File: config.mk
export PLATFORM = ihp-sg13g2
export DESIGN_NAME = reg_file_sb
export DESIGN_NICKNAME = d
export VERILOG_FILES = /design/src/rtl/reg_file_sb.sv
export SDC_FILE = /design/constraint.sdc
export NUM_CORES = 2
export LEC_CHECK = 0
export BUFFER_PORTS_ARGS = -buffer_cell sg13g2_buf_2
export CELL_PAD_IN_SITES_DETAIL_PLACEMENT = 0
export CELL_PAD_IN_SITES_GLOBAL_PLACEMENT = 2
export CORE_MARGIN = 24
export CORE_UTILIZATION = 40
export DETAILED_ROUTE_END_ITERATION = 10
export HOLD_SLACK_MARGIN = 0.12
export PLACE_DENSITY_LB_ADDON = 0.1
export SYNTH_ARGS = -nofsm -noshare
export SYNTH_HDL_FRONTEND = slang
export SYNTH_SLANG_ARGS = --single-unit
File: constraint.sdc
create_clock -name CLK -period 2.8 [get_ports CLK]
set_clock_uncertainty 0.1 [all_clocks]
set_input_delay 0.14 -clock CLK [delete_from_list [all_inputs] [get_ports CLK]]
set_output_delay 0.14 -clock CLK [all_outputs]
set_load 0.05 [all_outputs]
File: src/rtl/reg_file_sb.sv
// -----------------------------------------------------------------------------
// reg_file_sb
// Register file with two combinational read ports, one write port with
// same-cycle write-to-read bypass, and a per-register scoreboard of pending
// (busy) bits. Pending bits are set by an issue request (BSET/BSA) and
// cleared by the write that delivers the result.
//
// Parameters
//   DW       data width of each register
//   AW       address width; the file holds 2**AW registers
//   ZERO_R0  1: R0 reads as zero and ignores writes and issue requests
//
// Ports
//   CLK               clock; all state changes on the rising edge
//   RSTN              asynchronous active-low reset
//   RSA, RTA          read addresses, ports S and T
//   RSR, RTR          read data, ports S and T (combinational, bypassed)
//   WE, WA, WD        write enable, address, data
//   BSET, BSA         mark register BSA pending
//   RS_BUSY, RT_BUSY  pending status of RSA / RTA (a same-cycle write hides it)
//   PEND_CNT          registered count of pending registers
//   DBL_SET           sticky flag: an already-pending register was re-issued
// -----------------------------------------------------------------------------
module reg_file_sb #(
  parameter int DW      = 32,
  parameter int AW      = 5,
  parameter bit ZERO_R0 = 1'b1
) (
  input  logic          CLK,
  input  logic          RSTN,
  input  logic [AW-1:0] RSA,
  input  logic [AW-1:0] RTA,
  output logic [DW-1:0] RSR,
  output logic [DW-1:0] RTR,
  input  logic          WE,
  input  logic [AW-1:0] WA,
  input  logic [DW-1:0] WD,
  input  logic          BSET,
  input  logic [AW-1:0] BSA,
  output logic          RS_BUSY,
  output logic          RT_BUSY,
  output logic [AW:0]   PEND_CNT,
  output logic          DBL_SET
);

  localparam int DEPTH = 1 << AW;
  localparam logic [AW:0] CNT_ONE = (AW+1)'(1);

  logic [DW-1:0]    r_regs [DEPTH];
  logic [DEPTH-1:0] r_busy;
  logic [AW:0]      r_pend_cnt;
  logic             r_dbl_set;

  logic             w_wr_ok;
  logic             w_bset_ok;
  logic             w_same_addr;
  logic             w_cnt_inc;
  logic             w_cnt_dec;
  logic             w_dbl_hit;
  logic [DEPTH-1:0] w_busy_nxt;
  logic             w_rs_byp;
  logic             w_rt_byp;

  // Writes and issues aimed at a hard-wired R0 are dropped before they reach
  // any state, so R0 can never hold data or become pending.
  assign w_wr_ok     = WE   && !(ZERO_R0 && (WA  == '0));
  assign w_bset_ok   = BSET && !(ZERO_R0 && (BSA == '0));
  assign w_same_addr = w_wr_ok && w_bset_ok && (WA == BSA);

  // Count moves by one in each direction. An issue to a free register adds
  // one; a write retiring a pending register subtracts one unless the same
  // register is re-issued in that cycle (it stays pending).
  assign w_cnt_inc = w_bset_ok && !r_busy[BSA];
  assign w_cnt_dec = w_wr_ok && r_busy[WA] && !w_same_addr;

  // Re-issuing a register that is still pending is an error, except when the
  // write retiring it lands in the same cycle.
  assign w_dbl_hit = w_bset_ok && r_busy[BSA] && !w_same_addr;

  // NOTE: combinational blocks use blocking assignments and assign every
  // output a default first, so later lines see earlier ones and no latch is
  // inferred. The set is applied after the clear: a new issue wins.
  always_comb begin
    w_busy_nxt = r_busy;
    if (w_wr_ok)   w_busy_nxt[WA]  = 1'b0;
    if (w_bset_ok) w_busy_nxt[BSA] = 1'b1;
  end

  // NOTE: sequential state uses non-blocking assignments only. The register
  // array is reset here on purpose: the reset value of every register is
  // architecturally visible, so it cannot be left to a RAM macro.
  always_ff @(posedge CLK or negedge RSTN) begin
    if (!RSTN) begin
      for (int i = 0; i < DEPTH; i++) r_regs[i] <= '0;
      r_busy     <= '0;
      r_pend_cnt <= '0;
      r_dbl_set  <= 1'b0;
    end else begin
      if (w_wr_ok) r_regs[WA] <= WD;
      r_busy <= w_busy_nxt;
      if (w_cnt_inc && !w_cnt_dec)      r_pend_cnt <= r_pend_cnt + CNT_ONE;
      else if (w_cnt_dec && !w_cnt_inc) r_pend_cnt <= r_pend_cnt - CNT_ONE;
      if (w_dbl_hit) r_dbl_set <= 1'b1;
    end
  end

  // Read ports. The array is already zero during reset; RSTN additionally
  // gates the bypass path so a write presented during reset is not visible.
  assign w_rs_byp = w_wr_ok && (WA == RSA);
  assign w_rt_byp = w_wr_ok && (WA == RTA);

  assign RSR = !RSTN                      ? '0 :
               w_rs_byp                   ? WD :
               (ZERO_R0 && (RSA == '0))   ? '0 : r_regs[RSA];
  assign RTR = !RSTN                      ? '0 :
               w_rt_byp                   ? WD :
               (ZERO_R0 && (RTA == '0))   ? '0 : r_regs[RTA];

  // A write in flight to the read address delivers the value this cycle, so
  // the consumer must not see the register as pending.
  assign RS_BUSY = RSTN && r_busy[RSA] && !w_rs_byp;
  assign RT_BUSY = RSTN && r_busy[RTA] && !w_rt_byp;

  assign PEND_CNT = r_pend_cnt;
  assign DBL_SET  = r_dbl_set;

endmodule

==> impl_metrics.csv <==
group,metric,value,unit
critical_path,end_kind,"primary output",
routing,drtPass1Iterations,5,
sta,rsz0062_at_grt,"false",
routing,drt-vias-per-instance,7.87,
critical_path,path_common_cell,"buf_2",
global_routing,grt_max_degree,17,
flow_run,cap_violations,0,
synth,syn-cell-area,106000,µm²
routing,vias,39400,
sta,period_share,91.1,%
run_status,status,"finished with violations",
pwr,p_comb_share,14.3,%
clocking,h-tree-depth,5,
sta,fin_crit,2.55,ns
routing,drt_wl_total,297000,µm
pwr,p_per_area,390,nW/µm²
pwr,p_switching,0.00925,W
critical_path,slowest_delay,0.34,ns
global_routing,antenna_found_initial,2,
sta,fanout_violations,1,
sta,slew_violations,0,
die,die_x,563,µm
pwr,p_int,0.0368,W
hold_path,hold_class,"reg2reg",
sta,timing.final.setup_violations,0,
clocking,cts_buffers,178,
place,dp_hpwl,223000,µm
sta,holdWs,0.183,ns
pwr,switching_share,20.1,%
synth,synth.area.top_cells,"dfrbpq_1, mux2_1, mux4_1",
clocking,clk_pin_slew,0.03,ns
cells_and_area,fillers,14500,
die,ioPinCount,129,
synth,syn-instance-count,4267,
run_status,violations,"max-fanout violations",
clocking,cts_sinks,1030,
synth,synth_seq_cells,1030,
clocking,cts_buffer_depth,4,
place,io_buffers,128,
synth,yosysWarnings,1,
pwr,leakagePower,9930,nW
global_routing,overflow,0,
place,routabilityCongestion,0.473,
clocking,clk_latency,0.42,ns
global_routing,grt_pass1_vias,42100,
sta,slew_headroom,67.7,%
sta,postLayoutSetupSlackWorst,0.249,ns
die,tapCellCount,0,
sta,setup-tns-final,0,ns
die,dieArea,317000,µm²
cells_and_area,layout.nets,5060,
synth,yosysTopAreaCell,"dfrbpq_1",
place,placed_area,109000,µm²
cells_and_area,synthToLayoutAreaGrowth,11.5,%
synth,syn_avg_cell_area,24.8,µm²
sta,hold_viol_final,0,
place,dp_slack,0.172,ns
clocking,cts_tree,"done",
cells_and_area,finalNonFillerCells,5007,
synth,yosysTopAreaCellShare,47.6,%
synth,yosysMostFrequentCell,"mux2_1",
die,core_area,263000,µm²
synth,ys_top_cells_by_count,"mux2_1, dfrbpq_1, mux4_1, buf_1, buf_2",
routing,detail-route-antenna-nets,0,
global_routing,grt_pass1_wl,408000,µm
die,fp-row-count,135,
critical_path,cp-start-kind,"input port",
synth,ys_seq_area_share,47.6,%
critical_path,rrSetupSlack,1.17,ns
cells_and_area,fin_area,118000,µm²
critical_path,worstPathArrival,2.31,ns
pwr,p_seq_share,54.9,%
die,initial_core_util,40.4,%
place,dp_cells,4764,
routing,wl_per_cell,59.4,µm
critical_path,path_cells,"buf_2 -> buf_2 -> nor2_1 -> buf_2 -> buf_2 -> a221oi_1 -> o21ai_1 -> nand2_1 -> o21ai_1 -> a22oi_1 -> nor2_1 -> buf_2",
cells_and_area,drive_above_1_share,11.6,%
sta,timing.fmax,392,MHz
global_routing,grt_usage,11.8,%
critical_path,cp_max_fo,8,
critical_path,cp.required,2.56,ns
pwr,p_clk_share,30.8,%
routing,drc_errors,0,
synth,yosys.cell_types.count,33,
pwr,peakVddDrop,9.12,mV
synth,synth-main-ff-cell,"dfrbpq_1",
sta,tightest_slew,0.810,ns
routing,drtIter0Drc,2133,
critical_path,cp_slowest_cell,"o21ai_1",
die,die_h,563,µm
synth,syn_nets,4323,
clocking,clockRootBuffer,"buf_16",
critical_path,crit_type,"in2out",
[kinds of logic after synthesis]
group / after synthesis / synth area share (%)
XOR/XNOR: 22 / 0.301
multiplexers: 1760 / 38.5
AND/OR/NAND/NOR: 373 / 3.03
buffers and inverters: 642 / 6.13
flip-flops: 1030 / 47.6
AO/OA/AOI/OAI: 440 / 4.44
[worst max-delay path, delay by kind of cell]
kind | cells | cell delay [ns]
AO/OA/AOI/OAI | 4 | 0.77
AND/OR/NAND/NOR | 3 | 0.43
buffers and inverters | 5 | 0.95
[cells in the final DEF, fill, tap and decap left out]
cell and n:
buf_16 179, nand2_1 52, nand3_1 35, and2_1 11, mux4_1 444, nand4_1 15
buf_2 310, buf_4 52, nor2_1 130, mux2_1 1316, a21oi_2 2, o21ai_1 132
inv_2 2, nor4_2 7, a22oi_1 91, xor2_1 5, nor3_1 29, nor2b_1 37
dlygate4sd3_1 58, a21o_1 1, nor4_1 2, or3_1 3, nand3b_1 2, or4_1 2
dfrbpq_1 1030, antennanp 3, inv_1 68, a21oi_1 115, and3_1 2, xnor2_1 17
or2_1 6, nand2b_1 40, a221oi_1 99, buf_1 681, buf_8 29
[per-layer routing]
layer | GRT usage, % | vias up | wire length, µm
Metal1 | - | 18800 | -
Metal2 | 27.1 | 19900 | 149000
Metal3 | 20.5 | 688 | 143000
Metal4 | 0.0905 | 7 | 5640
Metal5 | 0 | - | 25
[sequential cells by signal, indices dropped and copies added (netlist names)]
name      flops
r_regs      992
DBL_SET       1
PEND_CNT      6
r_busy       31
[power groups by stage]
stage                     registers, W  logic (W)  clock network (W)
after floorplan                 0.0248    0.00497                  0
after global placement          0.0254    0.00647                  0
after detailed placement        0.0254    0.00647                  0
after CTS                       0.0253    0.00656             0.0142
after global routing            0.0256    0.00703             0.0148
final                           0.0253    0.00658             0.0142
[path summary, 6_finish.rpt]
path                           start     endpoint  depth (start not counted)
hold / removal               DBL_SET      DBL_SET                          1
setup / recovery              RSA[1]      RSR[27]                         12
max in group asynchronous       RSTN   r_regs[90]                          8
setup reg to reg           r_busy[7]  PEND_CNT[1]                          8
min in group asynchronous       RSTN  PEND_CNT[5]                          3
hold reg to reg              DBL_SET      DBL_SET                          1
[cell type report]
cell class                      count  area, µm²  area share [%]
Sequential cell                  1030      50500            42.7
Multi-Input combinational cell   2595      49000            41.5
Clock buffer                      179       8120            6.87
Antenna cell                        3       16.3          0.0138
Timing Repair Buffer             1130      10100            8.58
Clock inverter                      1       7.26         0.00614
Inverter                           69        377           0.319
[what timing repair did]
action / 4_1_cts / 5_1_grt
hold buffers: 56 / 2
resized for setup: 0 / 1
setup buffers: 0 / 2
setup endpoints to repair: 0 / 3
endpoints found under the hold margin: 597 / 5
[stage by stage]
stage	utilization [%]	total power [W]
2_1_floorplan	-	0.0297
3_3_place_gp	41.5	0.0319
3_5_place_dp	41.5	0.0319
4_1_cts	45.0	0.0460
5_1_grt	45.0	0.0474
6_report	45.0	0.0461
(Power assumes the default switching activity.)
